**src/rtl/imem_dmem_arbiter.sv**
```systemverilog
// Arbitrates one single-ported external memory between instruction fetch and
// load/store traffic, generating the stall/freeze signals for the pipeline.
module imem_dmem_arbiter #(
  parameter int ADDR_W = 32,
  parameter int DATA_W = 32
) (
  input  logic              clk,
  input  logic              rst,
  input  logic              i_if_req,
  input  logic [ADDR_W-1:0] i_if_addr,
  output logic [DATA_W-1:0] o_if_rdata,
  output logic              o_if_ready,
  input  logic              i_flush,
  input  logic              i_mem_req,
  input  logic              i_mem_we,
  input  logic [ADDR_W-1:0] i_mem_addr,
  input  logic [DATA_W-1:0] i_mem_wdata,
  output logic [DATA_W-1:0] o_mem_rdata,
  output logic              o_mem_ready,
  output logic              o_ext_en,
  output logic              o_ext_we,
  output logic [ADDR_W-1:0] o_ext_addr,
  output logic [DATA_W-1:0] o_ext_wdata,
  input  logic [DATA_W-1:0] i_ext_rdata,
  input  logic              i_ext_ack,
  output logic              o_if_stall,
  output logic              o_mem_stall,
  output logic              o_freeze
);

  typedef enum logic [2:0] {
    S_IDLE,
    S_IF_BUSY,
    S_MEM_BUSY,
    S_IF_DONE,
    S_MEM_DONE
  } state_t;

  state_t            r_state;
  logic              r_ext_en;
  logic              r_ext_we;
  logic [ADDR_W-1:0] r_ext_addr;
  logic [DATA_W-1:0] r_ext_wdata;
  logic              r_if_ready;
  logic              r_mem_ready;
  logic [DATA_W-1:0] r_if_rdata;
  logic [DATA_W-1:0] r_mem_rdata;
  logic              r_discard;
  logic              w_if_ready;

  // NOTE: all state updates use non-blocking assignments so every branch sees
  // the pre-edge values, regardless of statement order.
  always_ff @(posedge clk or posedge rst) begin
    if (rst) begin
      r_state     <= S_IDLE;
      r_ext_en    <= 1'b0;
      r_ext_we    <= 1'b0;
      r_ext_addr  <= '0;
      r_ext_wdata <= '0;
      r_if_ready  <= 1'b0;
      r_mem_ready <= 1'b0;
      r_if_rdata  <= '0;
      r_mem_rdata <= '0;
      r_discard   <= 1'b0;
    end else begin
      case (r_state)
        S_IDLE: begin
          // Data access wins: it belongs to the older instruction.
          if (i_mem_req) begin
            r_state     <= S_MEM_BUSY;
            r_ext_en    <= 1'b1;
            r_ext_we    <= i_mem_we;
            r_ext_addr  <= i_mem_addr;
            r_ext_wdata <= i_mem_wdata;
          end else if (i_if_req) begin
            r_state    <= S_IF_BUSY;
            r_ext_en   <= 1'b1;
            r_ext_we   <= 1'b0;
            r_ext_addr <= i_if_addr;
          end
        end
        S_IF_BUSY: begin
          if (i_ext_ack) begin
            r_ext_en  <= 1'b0;
            r_discard <= 1'b0;
            // A fetch redirected by a branch still drains, but its data is dropped.
            if (r_discard || i_flush) begin
              r_state <= S_IDLE;
            end else begin
              r_if_rdata <= i_ext_rdata;
              r_if_ready <= 1'b1;
              r_state    <= S_IF_DONE;
            end
          end else if (i_flush) begin
            r_discard <= 1'b1;
          end
        end
        S_MEM_BUSY: begin
          if (i_ext_ack) begin
            r_ext_en    <= 1'b0;
            r_mem_rdata <= i_ext_rdata;
            r_mem_ready <= 1'b1;
            r_state     <= S_MEM_DONE;
          end
        end
        S_IF_DONE: begin
          r_if_ready <= 1'b0;
          r_state    <= S_IDLE;
        end
        S_MEM_DONE: begin
          r_mem_ready <= 1'b0;
          r_state     <= S_IDLE;
        end
        default: r_state <= S_IDLE;
      endcase
    end
  end

  // A branch arriving in the completion cycle must still kill the fetch.
  assign w_if_ready  = r_if_ready & ~i_flush;

  assign o_if_ready  = w_if_ready;
  assign o_if_rdata  = r_if_rdata;
  assign o_mem_ready = r_mem_ready;
  assign o_mem_rdata = r_mem_rdata;
  assign o_ext_en    = r_ext_en;
  assign o_ext_we    = r_ext_we;
  assign o_ext_addr  = r_ext_addr;
  assign o_ext_wdata = r_ext_wdata;

  assign o_if_stall  = i_if_req & ~w_if_ready;
  assign o_mem_stall = i_mem_req & ~r_mem_ready;
  assign o_freeze    = o_if_stall | o_mem_stall;

endmodule

```
**config.mk**
```make
export PLATFORM = asap7
export DESIGN_NAME = imem_dmem_arbiter
export DESIGN_NICKNAME = d
export VERILOG_FILES = /design/src/rtl/imem_dmem_arbiter.sv
export SDC_FILE = /design/constraint.sdc
export NUM_CORES = 1
export LEC_CHECK = 0
export ABC_AREA = 1
export BUFFER_PORTS_ARGS = -buffer_cell BUFx2_ASAP7_75t_R
export CORE_UTILIZATION = 40
export CORNER = TC
export DETAILED_ROUTE_END_ITERATION = 8
export GPL_TIMING_DRIVEN = 0
export HOLD_SLACK_MARGIN = 12.0
export PLACE_DENSITY = 0.63
export SYNTH_ARGS = -nofsm -noshare
export SYNTH_HDL_FRONTEND = slang
export SYNTH_SLANG_ARGS = --single-unit
```
**constraint.sdc**
```tcl
# times in ps, capacitances in fF
create_clock -name clk -period 565 [get_ports clk]
set_input_delay 28.25 -clock clk [delete_from_list [all_inputs] [get_ports clk]]
set_output_delay 28.25 -clock clk [all_outputs]
set_load 1 [all_outputs]
```
[Yosys cells after proc, flatten, opt, wreduce, memory -nomap -nowiden]
Cells that the tools add are included.
Word-level totals
  register bits: 136
  latch bits: 0
  RAM bits: 0
  memory bits (read-only): 0
  input port bits: 135
  output and inout port bits: 135
  word-level logic and storage cells: 65
  memories: 0
Operators by class
  add/subtract/negate cells: 0
  multiply operators: 0
  divide/modulo/power cells: 0
  $lt $le $gt $ge: 0
  equality and inequality tests: 9
  shifts and indexed selects: 0
  mux-type cells: 21
  bitwise operators: 8
  reductions and logical operators: 17
Operator list (count)
  $mux 32: 2
  $mux 3: 4
  $reduce_and 3->1: 4
  $mux 1: 10
  $reduce_and 2->1: 5
  $reduce_bool 2->1: 5
  $pmux 3 s3: 1
  $eq 3x2->1 const B: 2
  $ne 2x2->1 const B: 3
  $pmux 1 s2: 3
  $not 1->1: 4
  $and 1x1->1: 3
  $eq 3x1->1 const B: 1
  $eq 3x3->1 const B: 1
  $logic_not 3->1: 1
  $ne 3x3->1 const B: 1
  $mux 2: 1
  $ne 2x1->1 const B: 1
  $reduce_or 2->1: 1
  $logic_or 1x1->1: 1
  $or 1x1->1: 1

[Longest topological paths before layout]
Gate-level depths: netlist (run 1).
  depth in word-level cells: 5
  gate-level depth with buffers: 8
  mapped depth without buffers: 6

[Worst setup path after synthesis (run 1)]
Ideal clock, no wire load.
  path kind: reg2reg
  from: reg r_state[0]
  to: reg r_ext_addr[10], in the netlist o_ext_addr[10]
  setup time: 25.2 ps
  arrival time: 222.4 ps
  required time: 539.8 ps
  path slack: 317.4 ps
  stages on the path, launching flop included: 8
  path buffers: 2
  clock period less this slack: 247.6 ps
  cells stage by stage: DFFASRHQNx1 > NAND2x2 > NOR2x2 > NAND2x2 > BUFx6f > BUFx6f > NAND2x1 > OAI21x1
Between the ends
  cells in the longest elaborated chain, start to end: 2
RTL lines
  start: declaration: line 39  | state_t r_state;
  start signal: assignment: line 55  | r_state <= S_IDLE;
  start signal: assignment: line 70  | r_state <= S_MEM_BUSY;
  start signal: assignment: line 76  | r_state <= S_IF_BUSY;
  $logic_not 3->1: line 66  | case (r_state)
  $reduce_and 2->1 (no line)
  end signal: assignment: line 73  | r_ext_addr <= i_mem_addr;
  end signal: assignment: line 79  | r_ext_addr <= i_if_addr;
  end: declaration: line 42  | logic [ADDR_W-1:0] r_ext_addr;
No other way between the ends.
A chain may end at the register's enable or synchronous reset.

[Worst setup path after layout (run 1)]
  from: reg r_state[0]
  to: reg r_ext_wdata[18], in the netlist o_ext_wdata[18]
Between the ends
  cells in the longest elaborated chain, start to end: 2
RTL lines
  $logic_not 3->1: line 66
  $reduce_and 2->1 (no line)
  end signal: assignment: line 74  | r_ext_wdata <= i_mem_wdata;
  end: declaration: line 43  | logic [DATA_W-1:0] r_ext_wdata;
No other way between the ends.

==> impl_results.md, run 1 <==
- DP Cell Count: 1266
- Count of cell types in the netlist: 23
- WL final: 2900 um
- GP Congestion: 0.547
- Worst vdd ir: 3.84 mV
- Leakage: 125 nW
- Core region area: 255 um^2
- Post-synthesis sequential area ratio: 49.9%
- Crit Path Max Fanout: 10
- Final setup viols: 0
- Iteration-0 DRC Markers: 179
- TNS Setup: 0 ps
- #FFs+latches synth: 136
- Root buf cell: BUFx4
- Hold Fails Final Rpt: 0
- Max-slew violation count: 0
- Post-DP HPWL: 1900 um
- Post-CTS Setup Bufs: 0
- Post-layout util: 66.9%
- Synth area leaders: DFFASRHQNx1 (50%), OAI21x1 (15%), NAND2x1 (14%), INVx1 (7.2%), AOI21x1 (3.8%)
- FFs w/ async S/R, synth: 100%
- Worst Tran Pin Value: 81.4 ps
- Layout area overhead: 65.6%
- H-tree depth: 4
- Reg clk slew, reported paths: 18 ps
- Data required, critical path: 641 ps
- Number of diodes: 0
- First-pass GRT wire length: 4190 um
- Clock latency on the worst-skew pair: 84 ps
- Yosys top cell area share: 49.9%
- I/O Buffers: 267
- CTS Buf Count: 17
- Number of global-route vias before repair: 8538
- DR pass1 iterations: 4
- Setup Skew: 5.87 ps
- Largest family of logic cells by synthesized area: simple AND/OR/NAND/NOR gates
- Max transition margin: 74.6%
- Commonest cells after routing, fill and taps aside: BUFx2 (735), INVx1 (168), NAND2x1 (167)
- Post-route ant nets: 0
- DR DRC count: 0
- CTS Hold Bufs: 263
- Area leader, netlist: DFFASRHQNx1
- Site Rows: 59
- CP cell instances: NAND2x2 -> NOR3x1 -> BUFx4f -> BUFx6f -> NAND2x1 -> BUFx2 -> OAI21x1 -> BUFx2
- Family with the most delay on the worst path: buffers and inverters
- DR vias: 9725
- CTS tree: done
- Worst path bufs/invs: 4
- Commonest non-fill, non-tap cell in the layout: BUFx2
- Hold Crit Class: input port to flip-flop
- Startpoint Class: flip-flop
- Tot GR Track Use: 10.0%
- Hold Crit Start: i_ext_rdata[25]
- Part of the cycle the worst path needs: 51.1%
- Slowest CP cell: DFFASRHQNx1
- Nets: 1751
- Ratio of cells with drive above 1 in the final layout: 51.5%
- CP Capture Type: flip-flop
- RSZ-0062 raised after global routing: no
- Synth Area per Inst: 0.139 um^2
- Worst EP arrival: 365 ps
- Setup CP Type: flip-flop to flip-flop
- Initial core utilization: 40.4%
- Final Hold Slack: 14.2 ps
- Yosys warnings: 1
- Crit path from: r_state[0]
- FF-to-FF Start: r_state[0]
- Wire per inst: 1.66 um
- CTS Sinks: 136
- CP most frequent cell: BUFx2
- Post-DP Area: 133 um^2
- Chip width: 18.1 um
- Slowest stage delay, CP: 87 ps
- Adder-cell share of the synthesized area: 0%
- Min Tclk post-route: 289 ps
- Top_reg_cell synth: DFFASRHQNx1
- Complex-gate fraction of the synthesized area: 19.2%
- Simple-gate share of the synthesized area: 19.5%
- Max Clk Rate: 3.46 GHz
- Quantity of gates resized following cts: 0
- Post-Layout Cell Count: 1747
- XOR/XNOR Fraction of Synth Area: 0%
- Die Height: 18.1 um
- Post-Syn Area: 103 um^2
- Synth Instances: 743
- Die ar.: 326 um^2
- Max Root-Sink Buffers: 2
- Max-cap violations: 0
- Fillers: 1360
- Run status: complete, no violations
- Top Ports: 270
- Vias per std cell: 5.57
- Global route overflow: 0
- Design Area, Final: 171 um^2
- Largest net degree at the start of global routing: 45
- PwrDens: 9870 nW/um^2
[worst reg2reg max path, delay by kind of cell (launching register included)]
family | cells | stage delay, ps
flip-flops | 1 | 87
buffers and inverters | 4 | 105
AND/OR/NAND/NOR | 3 | 79
AO/OA/AOI/OAI | 1 | 10
[kinds of logic after synthesis]
group | Yosys count
AOI/OAI and AO/OA | 171
buffers and inverters | 213
DFF | 136
other | 1
and+or+nand+nor | 222
[final timing paths]
| kind | to | slack [ps] | cells after the start |
|---|---|---|---|
| min | o_mem_rdata[25] | 14 | 6 |
| max in group asynchronous | o_ext_addr[0] | 465 | 7 |
| min in group asynchronous | o_ext_wdata[17] | 21 | 6 |
| max reg2reg | o_ext_wdata[18] | 276 | 8 |
| max | o_ext_wdata[18] | 276 | 8 |
| min reg2reg | o_ext_wdata[14] | 56 | 1 |
[metal layers]
layer	GRT usage [%]	wire length [um]	vias to the layer above
M1	-	-	3816
M2	22.3	1010	5110
M3	19.5	1420	632
M4	4.11	340	167
M5	3.77	128	0
M6	0	0	0
M7	0	0	-
[layout make-up]
type                            instances  area [um^2]  share of cell area (%)
Buffer                                 41         4.08                    2.39
Clock buffer                           20         3.79                    2.22
Clock inverter                         12         1.15                   0.674
Inverter                              172         7.61                    4.45
Multi-Input combinational cell        393         40.0                    23.4
Sequential cell                       136         51.6                    30.2
Tap cell                              118         3.44                    2.01
Tie cell                              136         5.95                    3.48
Timing Repair Buffer                  719         53.4                    31.2
[synthesized netlist by cell type (3+ instances only)]
| master | n |
|---|---|
| AND2x2 | 35 |
| AOI21x1 | 34 |
| BUFx2 | 18 |
| BUFx3 | 5 |
| BUFx4f | 10 |
| BUFx6f | 8 |
| DFFASRHQNx1 | 136 |
| INVx1 | 169 |
| INVx2 | 3 |
| NAND2x1 | 167 |
| NAND2x2 | 3 |
| NOR2x1 | 5 |
| NOR3x1 | 3 |
| OAI21x1 | 134 |
[metrics by stage]
| step | setup slack [ps] | total power, mW |
|---|---|---|
| 6_report | 276 | 1.69 |
| 5_1_grt | 265 | 1.75 |
| 4_1_cts | 279 | 1.63 |
| 3_5_place_dp | 297 | 1.25 |
| 3_3_place_gp | 30.4 | 1.25 |
| 2_1_floorplan | 170 | 1.02 |
[flip-flops by register name (all words and copies together), names as in the netlist]
name / count
o_ext_wdata: 32
r_if_ready: 1
r_discard: 1
o_ext_addr: 32
o_mem_ready: 1
o_ext_en: 1
o_ext_we: 1
o_if_rdata: 32
r_state: 3
o_mem_rdata: 32
[where the power goes]
group	total, mW	leakage (nW)	switching [mW]	internal (mW)
Combinational	0.880	95.1	0.462	0.418
Sequential	0.532	22.9	0.0602	0.472
Clock	0.276	6.98	0.127	0.149
Note: power is estimated with default switching activity, not from simulation.
==> run 2: changes to the inputs <==
--- a/config.mk
+++ b/config.mk
@@ -12,7 +12,7 @@
 export DETAILED_ROUTE_END_ITERATION = 8
 export GPL_TIMING_DRIVEN = 0
 export HOLD_SLACK_MARGIN = 12.0
-export PLACE_DENSITY = 0.63
+export PLACE_DENSITY = 0.66
 export SYNTH_ARGS = -nofsm -noshare
 export SYNTH_HDL_FRONTEND = slang
 export SYNTH_SLANG_ARGS = --single-unit
==> constraint.sdc (replaced) <==
# times in ps, capacitances in fF
create_clock -name clk -period 242 [get_ports clk]
set_input_delay 12.1 -clock clk [delete_from_list [all_inputs] [get_ports clk]]
set_output_delay 12.1 -clock clk [all_outputs]
set_load 1 [all_outputs]
==> impl_results.md, run 2 (same netlist as run 1, synthesis figures left out) <==
- Root buf cell: BUFx4 (unchanged)
- Number of diodes: 0 (unchanged)
- Post-DP HPWL: 1890 um (was 1900 um)
- First-pass GRT wire length: 4200 um (was 4190 um)
- Most used routing layer: M2 (unchanged)
- Max transition margin: 69.4% (was 74.6%)
- Die Height: 18.1 um (unchanged)
- Setup Skew: 5.05 ps (was 5.87 ps)
- Worst vdd ir: 8.05 mV (was 3.84 mV)
- Worst Tran Pin Value: 97.8 ps (was 81.4 ps)
- Final setup viols: 0 (unchanged)
- M2 GRT Util: 21.3% (was 22.3%)
- Global route overflow: 0 (unchanged)
- Setup CP Type: flip-flop to flip-flop (unchanged)
- Top Ports: 270 (unchanged)
- Max-slew violation count: 0 (unchanged)
- Ratio of cells with drive above 1 in the final layout: 55.0% (was 51.5%)
- DR vias: 10500 (was 9725)
- Run status: complete, no violations (unchanged)
- Global-route M4 utilization: 4.01% (was 4.11%)
- Hold Fails Final Rpt: 0 (unchanged)
- PwrDens: 21400 nW/um^2 (was 9870 nW/um^2)
- Site Rows: 59 (unchanged)
- CP Capture Type: flip-flop (unchanged)
- Post-layout util: 71.5% (was 66.9%)
- Setup ws final: 5.07 ps (was 276 ps)
- Tot GR Track Use: 9.99% (was 10.0%)
- Post-route ant nets: 0 (unchanged)
- Fillers: 1203 (was 1360)
- H-tree depth: 4 (unchanged)
- Area of the multi-input gates: 40.3 um^2 (was 40.0 um^2)
- Hold Crit Class: input port to flip-flop (unchanged)
- RSZ-0062 raised after global routing: yes (was no)
- Reg clk slew, reported paths: 18 ps (about the same)
- Leakage: 138 nW (was 125 nW)
- Nets: 1871 (was 1751)
- Number of global-route vias before repair: 8644 (was 8538)
- Data required, critical path: 304 ps (was 641 ps)
- WL final: 3340 um (was 2900 um)
- DP Cell Count: 1265 (was 1266)
- Crit Path Max Fanout: 6 (was 10)
- CTS tree: done (unchanged)
- Chip width: 18.1 um (unchanged)
- Layout area overhead: 77.0% (was 65.6%)
- Core region area: 255 um^2 (unchanged)
- I/O Buffers: 267 (unchanged)
- CTS Buf Count: 17 (unchanged)
- Register area: 51.6 um^2 (unchanged)
- Clock latency on the worst-skew pair: 84 ps (about the same)
- DR DRC count: 0 (unchanged)
- GP Congestion: 0.561 (was 0.547)
- Startpoint Class: flip-flop (unchanged)
- Iteration-0 DRC Markers: 134 (was 179)
- Pre-CTS WS: -21.8 ps (was 297 ps)
- Die ar.: 326 um^2 (unchanged)
- Max-cap violations: 0 (unchanged)
- Wire per inst: 1.79 um (was 1.66 um)
- Post-Layout Cell Count: 1867 (was 1747)
- Part of the cycle the worst path needs: 97.9% (was 51.1%)
- CTS Sinks: 136 (unchanged)
- M3 Track Usage GR: 20.1% (was 19.5%)
- Commonest cells after routing, fill and taps aside: BUFx2 (829), INVx1 (168), NAND2x1 (165) (was BUFx2 (735), INVx1 (168), NAND2x1 (167))
- Commonest non-fill, non-tap cell in the layout: BUFx2 (unchanged)
- Max Clk Rate: 4.22 GHz (was 3.46 GHz)
- Max Root-Sink Buffers: 2 (unchanged)
- Initial core utilization: 40.4% (unchanged)
- DR pass1 iterations: 2 (was 4)
- Worst EP arrival: 299 ps (was 365 ps)
- Min Tclk post-route: 237 ps (was 289 ps)
- Largest net degree at the start of global routing: 54 (was 45)
- Vias per std cell: 5.62 (was 5.57)
==> run 2: changes by cell type in the layout (fill, tap and decap cells not counted), moves of 5 or more <==
cell / before / now
BUFx2: 735 / 829
BUFx4f: 10 / 5
BUFx3: 5 / 18
BUFx12f: 0 / 6
BUFx6f: 8 / 19
==> run 2: path summary, 6_finish.rpt <==
path	start	endpoint	slack [ps]	depth (start not counted)
max	r_state[0]	o_ext_addr[14]	5	7
max in group asynchronous	rst	o_if_rdata[20]	162	7
min	i_ext_rdata[25]	o_mem_rdata[25]	16	7
max reg2reg	r_state[0]	o_ext_addr[14]	5	7
min reg2reg	o_ext_wdata[10]	o_ext_wdata[10]	56	1
min in group asynchronous	rst	o_ext_wdata[9]	25	7
==> run 2: cell type report <==
class | count | share of cell area (%)
Tie cell | 136 | 3.26
Timing Repair Buffer | 839 | 34.3
Clock buffer | 19 | 2.07
Multi-Input combinational cell | 393 | 22.0
Clock inverter | 13 | 1.18
Buffer | 41 | 2.86
Sequential cell | 136 | 28.2
Tap cell | 118 | 1.88
Inverter | 172 | 4.17
==> run 2: layer usage <==
| layer | vias up | wire [um] |
|---|---|---|
| M2 | 5515 | 1060 |
| M3 | 750 | 1750 |
| M7 | - | 0 |
| M5 | 0 | 156 |
| M1 | 4056 | - |
| M6 | 0 | 0 |
| M4 | 179 | 375 |
==> run 2: power breakdown <==
group,switching (mW),total (mW),internal (mW)
Combinational,1.08,2.00,0.919
Clock,0.312,0.667,0.355
Sequential,0.139,1.24,1.10
Total,1.53,3.91,2.37
==> run 2: what timing repair did <==
| item | CTS | global route |
|---|---|---|
| gates resized for setup | 11 | 32 |
| setup buffers | 7 | 10 |
| gates cloned | 1 | 6 |
| pin swaps | 4 | 7 |
| setup endpoints to repair | 125 | 123 |
| hold buffers | 263 | 283 |
| hold endpoints to repair | 186 | 153 |
==> run 2: critical path, stage by stage (launching register included) <==
cell and delay, ps:
DFFASRHQNx1 79, NAND2x2 31, NOR2x2 19, NAND2x2 18, BUFx6f 26, BUFx12f 21, NAND2x1 11, OAI21x1 9
==> run 2: stage by stage <==
step           hold WS (ps)  cell area (um^2)  setup TNS (ps)  power, mW
6_report               15.9               183               0       3.91
5_1_grt                12.3               183           -40.6       4.05
4_1_cts               -51.0               159            -149       3.72
3_5_place_dp           36.7               133           -2077       2.94
3_3_place_gp           36.4               132           -4829       2.92
2_1_floorplan          16.3               109           -27.2       2.39
==> run 3: changes to the inputs <==
--- a/config.mk
+++ b/config.mk
@@ -7,12 +7,14 @@
 export LEC_CHECK = 0
 export ABC_AREA = 1
 export BUFFER_PORTS_ARGS = -buffer_cell BUFx2_ASAP7_75t_R
-export CORE_UTILIZATION = 40
+export CELL_PAD_IN_SITES_DETAIL_PLACEMENT = 0
+export CELL_PAD_IN_SITES_GLOBAL_PLACEMENT = 1
+export CORE_UTILIZATION = 36
 export CORNER = TC
 export DETAILED_ROUTE_END_ITERATION = 8
 export GPL_TIMING_DRIVEN = 0
 export HOLD_SLACK_MARGIN = 12.0
-export PLACE_DENSITY = 0.66
+export PLACE_DENSITY = 0.75
 export SYNTH_ARGS = -nofsm -noshare
 export SYNTH_HDL_FRONTEND = slang
 export SYNTH_SLANG_ARGS = --single-unit
==> impl_results.md, run 3 (same netlist as run 1, synthesis figures left out) <==
- Wire per inst: 1.73 um (was 1.79 um)
- Setup ws final: 1.02 ps (was 5.07 ps)
- Run status: complete, no violations (unchanged)
- Top Ports: 270 (unchanged)
- Worst EP arrival: 303 ps (was 299 ps)
- Die ar.: 359 um^2 (was 326 um^2)
- Worst vdd ir: 7.52 mV (was 8.05 mV)
- First-pass GRT wire length: 4240 um (was 4200 um)
- Initial core utilization: 36.5% (was 40.4%)
- CTS Buf Count: 17 (unchanged)
- Nets: 1896 (was 1871)
- Number of global-route vias before repair: 8443 (was 8644)
- Setup Skew: 5.21 ps (was 5.05 ps)
- Root buf cell: BUFx4 (unchanged)
- Commonest non-fill, non-tap cell in the layout: BUFx2 (unchanged)
- CP Capture Type: flip-flop (unchanged)
- Tot GR Track Use: 9.29% (was 9.99%)
- Max transition margin: 35.1% (was 69.4%)
- Final Hold Slack: 15.7 ps (was 15.9 ps)
- Startpoint Class: flip-flop (unchanged)
- Post-route ant nets: 0 (unchanged)
- Max Root-Sink Buffers: 2 (unchanged)
- CP most frequent cell: NAND2x2 (unchanged)
- Global route overflow: 0 (unchanged)
- Slowest stage delay, CP: 58 ps (was 79 ps)
- I/O Buffers: 267 (unchanged)
- Core region area: 283 um^2 (was 255 um^2)
- Post-DP HPWL: 1930 um (was 1890 um)
- Chip width: 18.9 um (was 18.1 um)
- Commonest cells after routing, fill and taps aside: BUFx2 (850), INVx1 (168), NAND2x1 (167) (was BUFx2 (829), INVx1 (168), NAND2x1 (165))
- DR DRC count: 0 (unchanged)
- PwrDens: 21200 nW/um^2 (was 21400 nW/um^2)
- Max-cap violations: 0 (unchanged)
- Combinational share of power: 51.2% (about the same)
- Part of the cycle the worst path needs: 99.6% (was 97.9%)
- Data required, critical path: 304 ps (about the same)
- WL final: 3280 um (was 3340 um)
- H-tree depth: 4 (unchanged)
- Net Switching: 1.49 mW (was 1.53 mW)
- Register share of total power: 31.7% (about the same)
- Slowest CP cell: DFFASRHQNx1 (unchanged)
- Final setup viols: 0 (unchanged)
- DR vias: 10449 (was 10500)
- Clock latency on the worst-skew pair: 85 ps (was 84 ps)
- Clk network pwr share: 17.1% (about the same)
- Site Rows: 62 (was 59)
- Layout area overhead: 78.0% (was 77.0%)
- Hold Crit Class: input port to flip-flop (unchanged)
- Pre-CTS WS: -24.9 ps (was -21.8 ps)
- CTS Sinks: 136 (unchanged)
- Sw frac: 38.3% (was 39.2%)
- Post-Layout Cell Count: 1898 (was 1867)
- Largest net degree at the start of global routing: 55 (was 54)
- Reg clk slew, reported paths: 16 ps (was 18 ps)
- Die Height: 18.9 um (was 18.1 um)
- Worst path bufs/invs: 3 (was 2)
- Max Clk Rate: 4.15 GHz (was 4.22 GHz)
- Hold Fails Final Rpt: 0 (unchanged)
- Iteration-0 DRC Markers: 118 (was 134)
- Ratio of cells with drive above 1 in the final layout: 55.5% (was 55.0%)
- GP Congestion: 0.543 (was 0.561)
- Pint: 2.41 mW (was 2.37 mW)
- CP cell instances: BUFx6f -> NAND2x2 -> NOR2x2 -> NAND2x2 -> BUFx2 -> BUFx4f -> OAI21x1 (was NAND2x2 -> NOR2x2 -> NAND2x2 -> BUFx6f -> BUFx12f -> NAND2x1 -> OAI21x1)
- DR pass1 iterations: 4 (was 2)
- RSZ-0062 raised after global routing: yes (unchanged)
- Vias per std cell: 5.51 (was 5.62)
- Leakage: 140 nW (was 138 nW)
- Setup CP Type: flip-flop to flip-flop (unchanged)
- DP Cell Count: 1271 (was 1265)
- Crit Path Max Fanout: 10 (was 6)
- Number of diodes: 0 (unchanged)
- TNS Setup: 0 ps (unchanged)
- Worst Tran Pin Value: 208 ps (was 97.8 ps)
- Max-slew violation count: 0 (unchanged)
- Family with the most delay on the worst path: buffers and inverters (was simple AND/OR/NAND/NOR gates)
- Pwr Total: 3.90 mW (was 3.91 mW)
- Min Tclk post-route: 241 ps (was 237 ps)
- CTS tree: done (unchanged)
run 3: what timing repair did:
item                                    in CTS  in global routing
hold buffers                               264                307
endpoints found under the setup margin     125                102
gates resized for setup                     10                 35
hold endpoints to repair                   192                166
setup buffers                                4                 16
cloned                                       0                  4
pin swaps                                    3                  8
run 3: per-layer routing:
layer	wire, um	part of all wire, %	track usage (%)
M2	1100	34	20.4
M4	372	11	4.26
M6	0	0	0
M5	163	5.0	3.88
M7	0	0	0
M3	1640	50	17.5
run 3: tightest hold or removal path, cell delays in order:
cell and delay (ps):
BUFx3 20, BUFx2 36, NOR3x1 23, NOR2x1 13, OAI21x1 9
run 3: worst paths after layout:
| check | startpoint | to | slack (ps) | cells past startpoint |
|---|---|---|---|---|
| max | r_state[2] | o_ext_addr[18] | 1 | 7 |
| min reg2reg | o_ext_wdata[16] | o_ext_wdata[16] | 55 | 1 |
| min in group asynchronous | rst | o_ext_wdata[18] | 27 | 7 |
| max reg2reg | r_state[2] | o_ext_addr[18] | 1 | 7 |
| min | i_mem_req | r_state[0] | 16 | 5 |
| max in group asynchronous | rst | o_ext_addr[17] | 117 | 7 |
run 3: cell type report:
cell class,instances,area [um^2]
Buffer,41,5.41
Clock buffer,23,4.37
Clock inverter,9,0.758
Fill cell,1426,99.1
Inverter,172,7.65
Multi-Input combinational cell,393,40.2
Sequential cell,136,51.6
Tap cell,124,3.62
Tie cell,136,5.95
Timing Repair Buffer,864,64.4
run 3: through the flow:
| stage | area, um^2 | utilization [%] |
|---|---|---|
| finish | 184 | 65.0 |
| global route | 184 | 65.0 |
| CTS | 158 | 56.0 |
| detailed placement | 133 | 47.1 |
| global placement | 132 | 46.8 |
| floorplan | 109 | - |
run 3: power by group through the flow:
| stage | Clock, mW | Sequential [mW] | Combinational, mW |
|---|---|---|---|
| finish | 0.665 | 1.24 | 2.00 |
| global route | 0.697 | 1.25 | 2.10 |
| global placement | 0 | 1.25 | 1.67 |
| detailed placement | 0 | 1.25 | 1.69 |
| floorplan | 0 | 1.24 | 1.15 |
| CTS | 0.677 | 1.23 | 1.80 |
